## src/rtl/multiply16_if.sv

```systemverilog
// Request/response bundle for the multiply16 sequential Booth multiplier.
// The controller drives the master side; the multiplier owns the slave side.
interface multiply16_if #(
  parameter int unsigned WIDTH = 16
) ();

  logic                   start;
  logic [WIDTH-1:0]       multiplicand;
  logic [WIDTH-1:0]       multiplier;
  logic [2*WIDTH-1:0]     product;
  logic                   busy;
  logic                   done;

  modport master (
    output start,
    output multiplicand,
    output multiplier,
    input  product,
    input  busy,
    input  done
  );

  modport slave (
    input  start,
    input  multiplicand,
    input  multiplier,
    output product,
    output busy,
    output done
  );

endinterface

```

## src/rtl/multiply16.sv

```systemverilog
// Sequential signed WIDTHxWIDTH radix-2 Booth multiplier.
// One Booth step per clock. The full 2*WIDTH product is registered at the
// last step and accompanied by a one-cycle done pulse. A start in the DONE
// cycle is accepted, so back-to-back operations run with no idle gap.
module multiply16 #(
  parameter int unsigned WIDTH = 16
) (
  input  logic             clk_i,
  input  logic             rst_i,
  multiply16_if.slave      bus
);

  localparam int unsigned CW = $clog2(WIDTH + 1);
  localparam logic [CW-1:0] LAST_STEP = CW'(WIDTH - 1);

  typedef enum logic [1:0] {
    IDLE = 2'd0,
    RUN  = 2'd1,
    DONE = 2'd2
  } state_t;

  state_t               state_q, state_d;
  // A carries one extra bit so that subtracting M = -2^(WIDTH-1) cannot overflow.
  logic [WIDTH:0]       a_q, a_d;
  logic [WIDTH:0]       m_q, m_d;
  logic [WIDTH-1:0]     q_q, q_d;
  logic                 qm1_q, qm1_d;
  logic [CW-1:0]        cnt_q, cnt_d;
  logic [2*WIDTH-1:0]   product_q, product_d;

  // Booth step datapath signals
  logic [WIDTH:0]       a_sum;
  logic [WIDTH:0]       a_sh;
  logic [WIDTH-1:0]     q_sh;
  logic                 qm1_sh;

  // Booth add/subtract on {Q[0], q_-1}, then arithmetic shift of {A, Q, q_-1}
  always_comb begin
    a_sum = a_q;
    unique case ({q_q[0], qm1_q})
      2'b01:   a_sum = a_q + m_q;
      2'b10:   a_sum = a_q - m_q;
      default: a_sum = a_q;
    endcase
    {a_sh, q_sh, qm1_sh} = {a_sum[WIDTH], a_sum, q_q};
  end

  // Next-state and datapath load/step control
  always_comb begin
    state_d   = state_q;
    a_d       = a_q;
    m_d       = m_q;
    q_d       = q_q;
    qm1_d     = qm1_q;
    cnt_d     = cnt_q;
    product_d = product_q;

    unique case (state_q)
      IDLE: begin
        if (bus.start) begin
          state_d = RUN;
          m_d     = {bus.multiplicand[WIDTH-1], bus.multiplicand};
          q_d     = bus.multiplier;
          qm1_d   = 1'b0;
          a_d     = '0;
          cnt_d   = '0;
        end
      end

      RUN: begin
        // start is deliberately not examined here: requests in flight are dropped
        a_d   = a_sh;
        q_d   = q_sh;
        qm1_d = qm1_sh;
        cnt_d = cnt_q + 1'b1;
        if (cnt_q == LAST_STEP) begin
          state_d   = DONE;
          product_d = {a_sh[WIDTH-1:0], q_sh};
        end
      end

      DONE: begin
        if (bus.start) begin
          state_d = RUN;
          m_d     = {bus.multiplicand[WIDTH-1], bus.multiplicand};
          q_d     = bus.multiplier;
          qm1_d   = 1'b0;
          a_d     = '0;
          cnt_d   = '0;
        end else begin
          state_d = IDLE;
        end
      end

      default: state_d = IDLE;
    endcase
  end

  // State and datapath registers with synchronous reset
  always_ff @(posedge clk_i) begin
    if (rst_i) begin
      state_q   <= IDLE;
      a_q       <= '0;
      m_q       <= '0;
      q_q       <= '0;
      qm1_q     <= 1'b0;
      cnt_q     <= '0;
      product_q <= '0;
    end else begin
      state_q   <= state_d;
      a_q       <= a_d;
      m_q       <= m_d;
      q_q       <= q_d;
      qm1_q     <= qm1_d;
      cnt_q     <= cnt_d;
      product_q <= product_d;
    end
  end

  // Outputs come straight from flops: no combinational path from inputs
  assign bus.product = product_q;
  assign bus.busy    = (state_q == RUN);
  assign bus.done    = (state_q == DONE);

endmodule

```

## src/flat_wrapper.sv

```systemverilog
// flat-port wrapper written by rule: the top's interface ports become plain ports
module multiply16_flat 
#(
  parameter int unsigned WIDTH = 16
)
  (clk_i, rst_i, bus_start, bus_multiplicand, bus_multiplier, bus_product, bus_busy, bus_done);
  multiply16_if #(.WIDTH(WIDTH)) bus_i ();
  input  logic clk_i;
  input  logic rst_i;
  input wire logic [$bits(bus_i.start)-1:0] bus_start;
  input wire logic [$bits(bus_i.multiplicand)-1:0] bus_multiplicand;
  input wire logic [$bits(bus_i.multiplier)-1:0] bus_multiplier;
  output wire logic [$bits(bus_i.product)-1:0] bus_product;
  output wire logic [$bits(bus_i.busy)-1:0] bus_busy;
  output wire logic [$bits(bus_i.done)-1:0] bus_done;
  assign bus_i.start = bus_start;
  assign bus_i.multiplicand = bus_multiplicand;
  assign bus_i.multiplier = bus_multiplier;
  assign bus_product = bus_i.product;
  assign bus_busy = bus_i.busy;
  assign bus_done = bus_i.done;
  multiply16 #(.WIDTH(WIDTH)) u_core (.clk_i(clk_i), .rst_i(rst_i), .bus(bus_i));
endmodule
```

## config.mk

```make
export PLATFORM = asap7
export DESIGN_NAME = multiply16_flat
export DESIGN_NICKNAME = d
export VERILOG_FILES = /design/src/rtl/multiply16_if.sv /design/src/rtl/multiply16.sv /design/src/flat_wrapper.sv
export SDC_FILE = /design/constraint.sdc
export NUM_CORES = 1
export LEC_CHECK = 0
export ABC_AREA = 1
export BUFFER_PORTS_ARGS = -buffer_cell BUFx2_ASAP7_75t_R
export CAP_MARGIN = 20
export CORE_MARGIN = 1
export CORE_UTILIZATION = 50
export CORNER = TC
export DETAILED_ROUTE_END_ITERATION = 12
export HOLD_SLACK_MARGIN = 10.0
export PLACE_DENSITY = 0.71
export SLEW_MARGIN = 20
export SYNTH_ARGS = -nofsm -noshare
export SYNTH_HDL_FRONTEND = slang
export SYNTH_SLANG_ARGS = --single-unit
```

## constraint.sdc

```tcl
# times in ps, capacitances in fF
create_clock -name clk_i -period 970 [get_ports clk_i]
set_input_delay 97 -clock clk_i [delete_from_list [all_inputs] [get_ports clk_i]]
set_output_delay 97 -clock clk_i [all_outputs]
set_load 10 [all_outputs]
```

==> results.md, run 1 <==
- Outcome: complete, no violations
- Most used DFF post-synth: DFFHQNx1
- Core Box Area: approximately 170 sq um
- Antenna Cells: 0
- Worst slew margin: 47.3%
- Via Count: roughly 6000
- Crit Path Max Fanout: 20
- Worst hold path class: input port to register
- Most frequent cells in the layout: 127 x INVx1, 88 x DFFHQNx1, 69 x BUFx2
- First-pass GRT wire length: 2720 um
- CTS resizes: 0
- Sequential cell area: approximately 26 sq um
- Worst-Margin Slew: 169 ps
- Setup CP Type: register to register
- Num rows: 48
- Mapped Cells: approximately 730
- Endpoints failing hold: 0
- Vias in the first global route: roughly 5900
- Register area share after synthesis: between 20% and 30%
- Netlist cell types: 38
- Synth Area per Inst: 0.119 sq um
- NumNets Final: about 820
- Period minus WS final: just over 500 ps
- Final setup vio count: 0
- Ys async rst share: 0%
- Final Util: a little under three fifths
- Die W: roughly 15 um
- ANT nets after route: 0
- Cell Area, Synth: between 80 and 90 sq um
- Multi-input logic area: roughly 53 sq um
- Bufs on Longest Clock Path: 2
- Setup Buffers After CTS: 0
- Syn nets: 764
- Yosys reg bits: slightly below 90
- Total routed wirelength: around 1700 um
- Via-per-instance ratio: 6.86
- Slew Limit Fails: 0
- Worst Path Required: 1021 ps
- Drt drc: 0
- GRT overflow: 0
- # clock sinks: between 80 and 90
- Root buffer cell: BUFx4
- Share of cells above drive strength 1: 29.4%
- Setup_tns: 0 ps
- HPWL after DPL: approximately 1300 um
- P_leak: roughly 81 nW
- TritonRoute pass-1 iters: 3
- Num ports: slightly below 70
- Clock Latency Late Sink: 67 ps
- Peak VDD IR: 1.08 mV
- Initial cell density of the core: between 50% and 60%
- Clock buffers created by TritonCTS: 9
- Critical path arrival: 554 ps
- Port Buffer Count: 68
- Final worst path period share: about half
- PwrDens: between 3000 and 4000 nW/um^2
- Cts hold-fix bufs: 0
- CP startpoint kind: register
- RSZ-0062 raised after global routing: false
- Chip height: 15.2 um
- TritonCTS clock tree: built
- Worst hold slack: between 40 and 50 ps
- Commonest non-fill, non-tap cell in the layout: INVx1
- DR WL/cell: 1.90 um
- GRT Total Usage: under 10%
- Placer congestion estimate: between 0.5 and 0.6
- Synth warn: 1
- Maxcap violations: 0
- Synthesis-to-layout area growth: 9.31%
- Fillers: about 940
- Clock slew at reported path FFs: between 20 and 30 ps
- Clock skew: 4.87 ps
- Die area: 230 sq um
- Iter 0 DRT Violations: 110
- H-tree depth: 3
- Crit end category: register
- F_max: ~2000 MHz
- Largest net degree at the start of global routing: 42
registers in the layout, summed over array words and instances (netlist names):
register,count
u_core.bus.product,32
u_core.a_q,16
u_core.m_q,16
u_core.q_q,16
u_core.cnt_q,5
u_core.state_q,2
u_core.qm1_q,1
metal layers:
layer / vias up / routed length [um] / track usage [%]
M5: 0 / 54 / 2.41
M1: 2459 / - / -
M4: 58 / 108 / 2.35
M3: 240 / 867 / 19.4
M7: - / 0 / 0
M6: 0 / 0 / 0
M2: 3290 / 644 / 19.6
stage by stage:
step	cell area [sq um]	std cells	power (mW)	worst slack, ps
6_report	94.9	882	0.312	467
2_1_floorplan	86.8	728	0.220	558
5_1_grt	94.9	882	0.321	440
4_1_cts	94.9	882	0.313	469
3_5_place_dp	92.4	866	0.230	471
3_3_place_gp	92.4	866	0.229	481
worst paths after layout:
| kind | from | endpoint | slack [ps] | cells past startpoint |
|---|---|---|---|---|
| setup / recovery | u_core.state_q[1]$_SDFFE_PP0P_ | u_core.q_q[0]$_SDFFE_PP0P_ | 467 | 7 |
| setup reg to reg | u_core.state_q[1]$_SDFFE_PP0P_ | u_core.q_q[0]$_SDFFE_PP0P_ | 467 | 7 |
| hold reg to reg | u_core.bus.product[0]$_SDFFE_PP0P_ | u_core.bus.product[0]$_SDFFE_PP0P_ | 51 | 1 |
| hold / removal | bus_multiplicand[7] | u_core.m_q[7]$_SDFFE_PP0P_ | 50 | 2 |
logic make-up after synthesis:
group / share of synthesized area, %
compound gates: 31.1
xor+xnor: 4.18
fa+ha+maj: 0.538
buf+inv: 9.73
flops: 29.6
simple gates: 24.9
synth_stat cells, types with 6 or more instances:
master | number | area, sq um
AND2x2 | 44 | 3.85
AND3x1 | 6 | 0.525
AO21x1 | 41 | 3.59
AO22x1 | 17 | 2.23
AO32x1 | 14 | 1.63
AOI21x1 | 54 | 6.30
BUFx2 | 22 | 1.60
DFFHQNx1 | 88 | 25.7
INVx1 | 127 | 5.55
INVx2 | 9 | 0.525
NAND2x1 | 67 | 5.86
NAND2x2 | 13 | 1.90
NAND3x1 | 9 | 1.44
NOR2x1 | 49 | 4.29
NOR2x2 | 8 | 1.17
OA211x2 | 10 | 1.17
OA21x2 | 36 | 3.67
OAI21x1 | 45 | 5.25
OAI22x1 | 12 | 1.75
OR3x1 | 6 | 0.525
XOR2x2 | 12 | 1.92
worst max-delay path, cell delays in order, from the launching register on:
cell,delay [ps]
DFFHQNx1,102
INVx1,27
NOR2x1,71
NOR2x1,107
BUFx3,64
INVx1,37
OA211x2,51
AOI211x1,18
final cells by class:
cell class | count | area share, %
multi-input cells | 475 | 55.5
repair buffers | 70 | 5.41
flip-flops and latches | 88 | 27.1
well taps | 96 | 2.95
clock buffers | 14 | 2.31
inverters | 137 | 6.49
clock inverters | 2 | 0.261
report_power, final:
part / internal (mW) / total, mW / switching [mW]
registers: 0.113 / 0.118 / 0.00481
logic: 0.0410 / 0.108 / 0.0666
clock network: 0.0460 / 0.0865 / 0.0405
total: 0.200 / 0.312 / 0.112
(Power assumes the default switching activity.)
==> run 2: changes to the inputs <==
==> constraint.sdc (replaced) <==
# times in ps, capacitances in fF
create_clock -name clk_i -period 490 [get_ports clk_i]
set_input_delay 49 -clock clk_i [delete_from_list [all_inputs] [get_ports clk_i]]
set_output_delay 49 -clock clk_i [all_outputs]
set_load 10 [all_outputs]
==> run 2 against run 1 <==
Compared with the run above: clock skew decreased by 0.22 ps; register-to-register slack got worse by 440 ps; critical endpoint is now u_core.a_q[5]$_SDFFE_PP0P_; routed wire length increased by 0.96%; critical path type unchanged; power increased by 94%; highest routed layer unchanged; die area unchanged; count of clock-buffer cells in the layout decreased by 3; flip-flop and latch count unchanged; core utilization increased by 0.78 points; non-clock buffer count increased by 21.
==> results.md, run 2 (synthesis results as in run 1) <==
- Outcome: complete, no violations
- F_max: 2140 MHz (+7.8%)
- Final setup vio count: 0 (unchanged)
- TritonRoute pass-1 iters: 3 (unchanged)
- Num ports: 69 (unchanged)
- CP bufs+invs: 3 (unchanged)
- PwrDens: 6300 nW/um^2 (+92%)
- Die W: 15.2 um (unchanged)
- P_leak: 82.8 nW (+1.7%)
- Root buffer cell: BUFx4
- Crit Path Max Fanout: 6 (-70%)
- Worst slack at placement: 28.7 ps (-442 ps)
- Total Power: 0.606 mW (+94%)
- Num rows: 48 (unchanged)
- GR Layer Usage M4: 1.91% (-0.43 points)
- Setup CP Type: register to register
- Vias in the first global route: 6171 (+4.6%)
- Worst slew margin: 48.3% (+0.96 points)
- Iter 0 DRT Violations: 77 (-30%)
- Placer congestion estimate: 0.588 (-0.54%)
- Period minus WS final: 467 ps (-36.2 ps)
- TritonCTS clock tree: built
- Clock buffers created by TritonCTS: 9 (unchanged)
- Clock skew: 4.65 ps (-0.220 ps)
- Initial cell density of the core: 51.0% (unchanged)
- HPWL after DPL: 1320 um (+0.91%)
- Largest net degree at the start of global routing: 42 (unchanged)
- Grt M2 use: 20.2% (+0.60 points)
- CP top delay family: simple AND/OR/NAND/NOR gates
- First-pass GRT wire length: 2770 um (+1.8%)
- Critical-path cell list: NOR2x1 -> BUFx3 -> NOR2x1 -> XOR2x2 -> INVx1 -> FAx1 -> INVx1 -> OAI21x1 -> AOI21x1 -> NAND2x2 -> NAND2x1 -> XOR2x1 -> OA21x2 -> NOR2x1 -> AO21x1 -> AND2x2
- H-tree depth: 3 (unchanged)
- Drt drc: 0 (unchanged)
- Chip height: 15.2 um (unchanged)
- Via Count: 6162 (+1.9%)
- Port Buffer Count: 68 (unchanged)
- Peak VDD IR: 2.17 mV (+100%)
- Antenna Cells: 0 (unchanged)
- NumNets Final: 838 (+2.6%)
- Final worst slack: 23.1 ps (-444 ps)
- Final worst path period share: 95.3% (+43 points)
- Die area: 230 sq um (unchanged)
- CP startpoint kind: register
- Most frequent cells in the layout: 127 x INVx1, 88 x DFFHQNx1, 84 x BUFx2
- Maxcap violations: 0 (unchanged)
- Setup Buffers After CTS: 0 (unchanged)
- Setup_tns: 0 ps (unchanged)
- Bufs on Longest Clock Path: 2 (unchanged)
- Crit end category: register
- ANT nets after route: 0 (unchanged)
- GRT Total Usage: 9.25% (+0.17 points)
- Grt peak-use layer: M2
- DR WL/cell: 1.87 um (-1.3%)
- M3 Use GR: 19.5% (+0.093 points)
- Critical path arrival: 521 ps (-32 ps)
- CP most frequent cell: NOR2x1
- Largest register FFs: 32 (unchanged)
- RSZ-0062 raised after global routing: false
- Clock Latency Late Sink: 67 ps (about the same)
- GRT overflow: 0 (unchanged)
- Share of cells above drive strength 1: 31.1% (+1.8 points)
- Commonest non-fill, non-tap cell in the layout: INVx1
- Worst-Margin Slew: 166 ps (-3.08 ps)
- Total routed wirelength: 1690 um (+0.96%)
- Core Box Area: 170 sq um (unchanged)
- Worst hold path class: input port to register
- Worst Path Required: 544 ps (-476 ps)
- Clock slew at reported path FFs: 29 ps (about the same)
- Slowest CP cell: DFFHQNx1
- Via-per-instance ratio: 6.83 (-0.36%)
- # clock sinks: 88 (unchanged)
- CTS resizes: 0 (unchanged)
- Slew Limit Fails: 0 (unchanged)
- CP max stage delay: 71 ps (-36 ps)
- Endpoints failing hold: 0 (unchanged)
- Synthesis-to-layout area growth: 10.8%
[run 2: worst min-delay path, stage by stage]
cell,delay [ps]
BUFx2,15
BUFx2,17
OA21x2,22
[run 2: path summary, 6_finish.rpt]
check	endpoint	startpoint	slack (ps)	depth (start not counted)
worst max-delay path	u_core.a_q[5]$_SDFFE_PP0P_	u_core.q_q[0]$_SDFFE_PP0P_	23	16
worst min-delay path	u_core.m_q[15]$_SDFFE_PP0P_	bus_multiplicand[15]	18	3
worst max register to register	u_core.a_q[5]$_SDFFE_PP0P_	u_core.q_q[0]$_SDFFE_PP0P_	23	16
worst min register to register	u_core.bus.product[2]$_SDFFE_PP0P_	u_core.bus.product[2]$_SDFFE_PP0P_	51	1
[run 2: per-layer routing]
layer | up-vias | wire length, um
M3 | 271 | 860
M6 | 0 | 0
M7 | - | 0
M2 | 3331 | 660
M1 | 2501 | -
M4 | 59 | 107
M5 | 0 | 62
[run 2: metrics by stage]
stage	cells	utilization, %	hold slack, ps	cell area (sq um)
after global routing	902	56.6	14.8	96.2
after global placement	871	54.6	51.5	92.9
final	902	56.6	18.2	96.2
after detailed placement	871	54.6	51.9	92.9
after CTS	902	56.6	16.0	96.2
after floorplan	728	-	49.9	86.8
[run 2: power breakdown]
group / switching [mW] / total, mW / internal (mW)
combinational: 0.133 / 0.217 / 0.0838
clock: 0.0785 / 0.157 / 0.0781
sequential: 0.00910 / 0.232 / 0.223
total: 0.221 / 0.606 / 0.385
[run 2: cell type report]
class / count / area (sq um)
repair buffers: 91 / 6.74
multi-input cells: 475 / 52.7
fillers: 973 / 73.9
flip-flops and latches: 88 / 25.7
clock buffers: 11 / 1.79
inverters: 137 / 6.15
clock inverters: 4 / 0.365
well taps: 96 / 2.80
[run 2: what timing repair did]
action                                  4_1_cts  5_1_grt
hold buffers                                 16        0
endpoints found under the hold margin        16        0
endpoints found under the setup margin        0        0
==> run 3: changes to the inputs <==
--- a/config.mk
+++ b/config.mk
@@ -9,11 +9,10 @@
 export BUFFER_PORTS_ARGS = -buffer_cell BUFx2_ASAP7_75t_R
 export CAP_MARGIN = 20
 export CORE_MARGIN = 1
-export CORE_UTILIZATION = 50
+export CORE_UTILIZATION = 30
 export CORNER = TC
 export DETAILED_ROUTE_END_ITERATION = 12
 export HOLD_SLACK_MARGIN = 10.0
-export PLACE_DENSITY = 0.71
 export SLEW_MARGIN = 20
 export SYNTH_ARGS = -nofsm -noshare
 export SYNTH_HDL_FRONTEND = slang
==> run 3 against run 2 <==
Compared with the run above: flip-flop and latch count unchanged; core utilization down 22 points; global-route usage down 3.2 points; combinational power is essentially flat; sequential share of layout area shrank 0.20 points; clock skew increased by 1.1 ps; die area is 57% higher; non-clock buffer count is 1 higher; cell area up 0.74%; sequential power about the same; first-iteration DRC count increased by 12%; critical path type unchanged; largest cell class unchanged; largest power group unchanged; highest routed layer unchanged.
==> results.md, run 3 (synthesis results as in run 1) <==
- GR Layer Usage M4: 1.94% (+0.027 points)
- Clock Latency Late Sink: 68 ps (about the same)
- Num rows: 62 (+29%)
- GRT Total Usage: 6.08% (-3.2 points)
- Core Box Area: 284 sq um (+67%)
- Final worst slack: 48.5 ps (+25.4 ps)
- Chip height: 19.0 um (+25%)
- Via Count: 6019 (-2.3%)
- CTS resizes: 0 (unchanged)
- Port Buffer Count: 68 (unchanged)
- Largest net degree at the start of global routing: 42 (unchanged)
- Crit end category: register
- Worst R2R Start: u_core.m_q[2]$_SDFFE_PP0P_
- NumNets Final: 839 (+0.12%)
- Worst Path Required: 540 ps (-4 ps)
- GRT overflow: 0 (unchanged)
- Worst-Margin Slew: 162 ps (-3.33 ps)
- Most frequent cells in the layout: 127 x INVx1, 88 x DFFHQNx1, 85 x BUFx2
- CP max stage delay: 72 ps (about the same)
- PwrDens: 6020 nW/um^2 (-4.5%)
- Largest register FFs: 32 (unchanged)
- Wire length on M2: 753 um (+14%)
- Vias in the first global route: 5794 (-6.1%)
- Slowest CP cell: DFFHQNx1
- Drt drc: 0 (unchanged)
- Hold Startpoint: bus_multiplicand[2]
- M3 Use GR: 12.3% (-7.2 points)
- CP most frequent cell: AOI21x1
- Synthesis-to-layout area growth: 11.7%
- Finished Layout Cells: 932 (+3.3%)
- M3 WL post-DR: 853 um (-0.81%)
- Worst hold path class: input port to register
- H-tree depth: 3 (unchanged)
- Worst slack at placement: 45.4 ps (+16.7 ps)
- Root buffer cell: BUFx4
- Die W: 19.0 um (+25%)
- Worst slew margin: 49.3% (+1.0 points)
- Inst Count DP: 900 (+3.3%)
- RSZ-0062 raised after global routing: false
- Peak VDD IR: 1.76 mV (-19%)
- Num ports: 69 (unchanged)
- HPWL after DPL: 1380 um (+4.3%)
- Initial cell density of the core: 30.6% (-20 points)
- Outcome: complete, no violations
- Worst hold slack: 17.0 ps (-1.27 ps)
- Iter 0 DRT Violations: 86 (+12%)
- Final setup vio count: 0 (unchanged)
- Fillers: 1389 (+43%)
- CP startpoint kind: register
- TritonCTS clock tree: built
- Final worst path period share: 90.1% (-5.2 points)
- Via-per-instance ratio: 6.46 (-5.5%)
- Endpoints failing hold: 0 (unchanged)
- Slew Limit Fails: 0 (unchanged)
- DR WL/cell: 1.88 um (+0.16%)
- Placer congestion estimate: 0.553 (-6.0%)
- Grt peak-use layer: M2
- Total Power: 0.583 mW (-3.8%)
- Commonest non-fill, non-tap cell in the layout: INVx1
- Critical-path cell list: NAND2x1 -> NOR2x2 -> NAND2x1 -> AOI21x1 -> NAND2x2 -> NAND2x1 -> AOI21x1 -> OAI21x1 -> INVx3 -> AND2x2 -> INVx1 -> AOI21x1 -> OAI21x1 -> AOI21x1 -> NOR2x1 -> OAI22x1
- P_leak: 82.3 nW (-0.68%)
- # clock sinks: 88 (unchanged)
- ANT nets after route: 0 (unchanged)
- CP Launch Point: u_core.m_q[2]$_SDFFE_PP0P_
- Share of cells above drive strength 1: 31.3% (+0.17 points)
- Critical path arrival: 492 ps (-30 ps)
- Clock skew: 5.71 ps (+1.06 ps)
- Setup_tns: 0 ps (unchanged)
- M4 wire len: 94 um (-12%)
- Clock buffers created by TritonCTS: 9 (unchanged)
- First-pass GRT wire length: 2860 um (+3.1%)
- Antenna Cells: 0 (unchanged)
- Period minus WS final: 441 ps (-25.4 ps)
- Bufs on Longest Clock Path: 2 (unchanged)
- TritonRoute pass-1 iters: 3 (unchanged)
- Grt M2 use: 14.0% (-6.2 points)
- Die area: 361 sq um (+57%)
- Clock slew at reported path FFs: 30 ps (about the same)
- Maxcap violations: 0 (unchanged)
- Setup CP Type: register to register
- Crit Path Max Fanout: 5 (-1)
- F_max: 2270 MHz (+5.7%)
- Total routed wirelength: 1750 um (+3.5%)
## run 3: stage by stage
step,util (%),instance area [sq um]
global route,34.1,96.9
finish,34.1,96.9
floorplan,-,86.8
CTS,34.1,96.9
detailed placement,33.0,93.8
global placement,33.0,93.8
## run 3: per-layer routing
metal | up-vias | share of wire (%)
M1 | 2501 | -
M2 | 3276 | 43
M3 | 194 | 49
M4 | 48 | 5.4
M5 | 0 | 2.7
M6 | 0 | 0
M7 | - | 0
## run 3: layout make-up
class | instances | area, sq um | area share, %
clock inverter | 5 | 0.773 | 0.797
multi-input combinational | 475 | 52.7 | 54.4
timing repair buffer | 92 | 6.82 | 7.04
clock buffer | 11 | 1.20 | 1.23
inverter | 137 | 6.15 | 6.35
sequential | 88 | 25.7 | 26.5
tap | 124 | 3.62 | 3.73
## run 3: path summary, 6_finish.rpt
| kind | end | slack [ps] | cells past startpoint |
|---|---|---|---|
| max | u_core.bus.product[29]$_SDFFE_PP0P_ | 49 | 16 |
| min | u_core.m_q[2]$_SDFFE_PP0P_ | 17 | 3 |
| max reg2reg | u_core.bus.product[29]$_SDFFE_PP0P_ | 49 | 16 |
| min reg2reg | u_core.bus.product[2]$_SDFFE_PP0P_ | 51 | 1 |
## run 3: report_power, final
part           leakage (nW)  switching [mW]  internal, mW
registers              19.5         0.00904         0.223
clock network          2.18          0.0839        0.0510
logic                  60.6           0.132        0.0838
total                  82.3           0.225         0.358
## run 3: repair_timing
| action | 4_1_cts | 5_1_grt |
|---|---|---|
| hold buffers | 16 | 0 |
| endpoints found under the hold margin | 16 | 0 |
| setup buffers | 0 | 0 |
## run 3: critical path: cells and delay by family (launching register included)
family / cells / cell delay, ps
compound gates: 7 / 134
buf+inv: 2 / 30
flops: 1 / 72
simple gates: 7 / 184
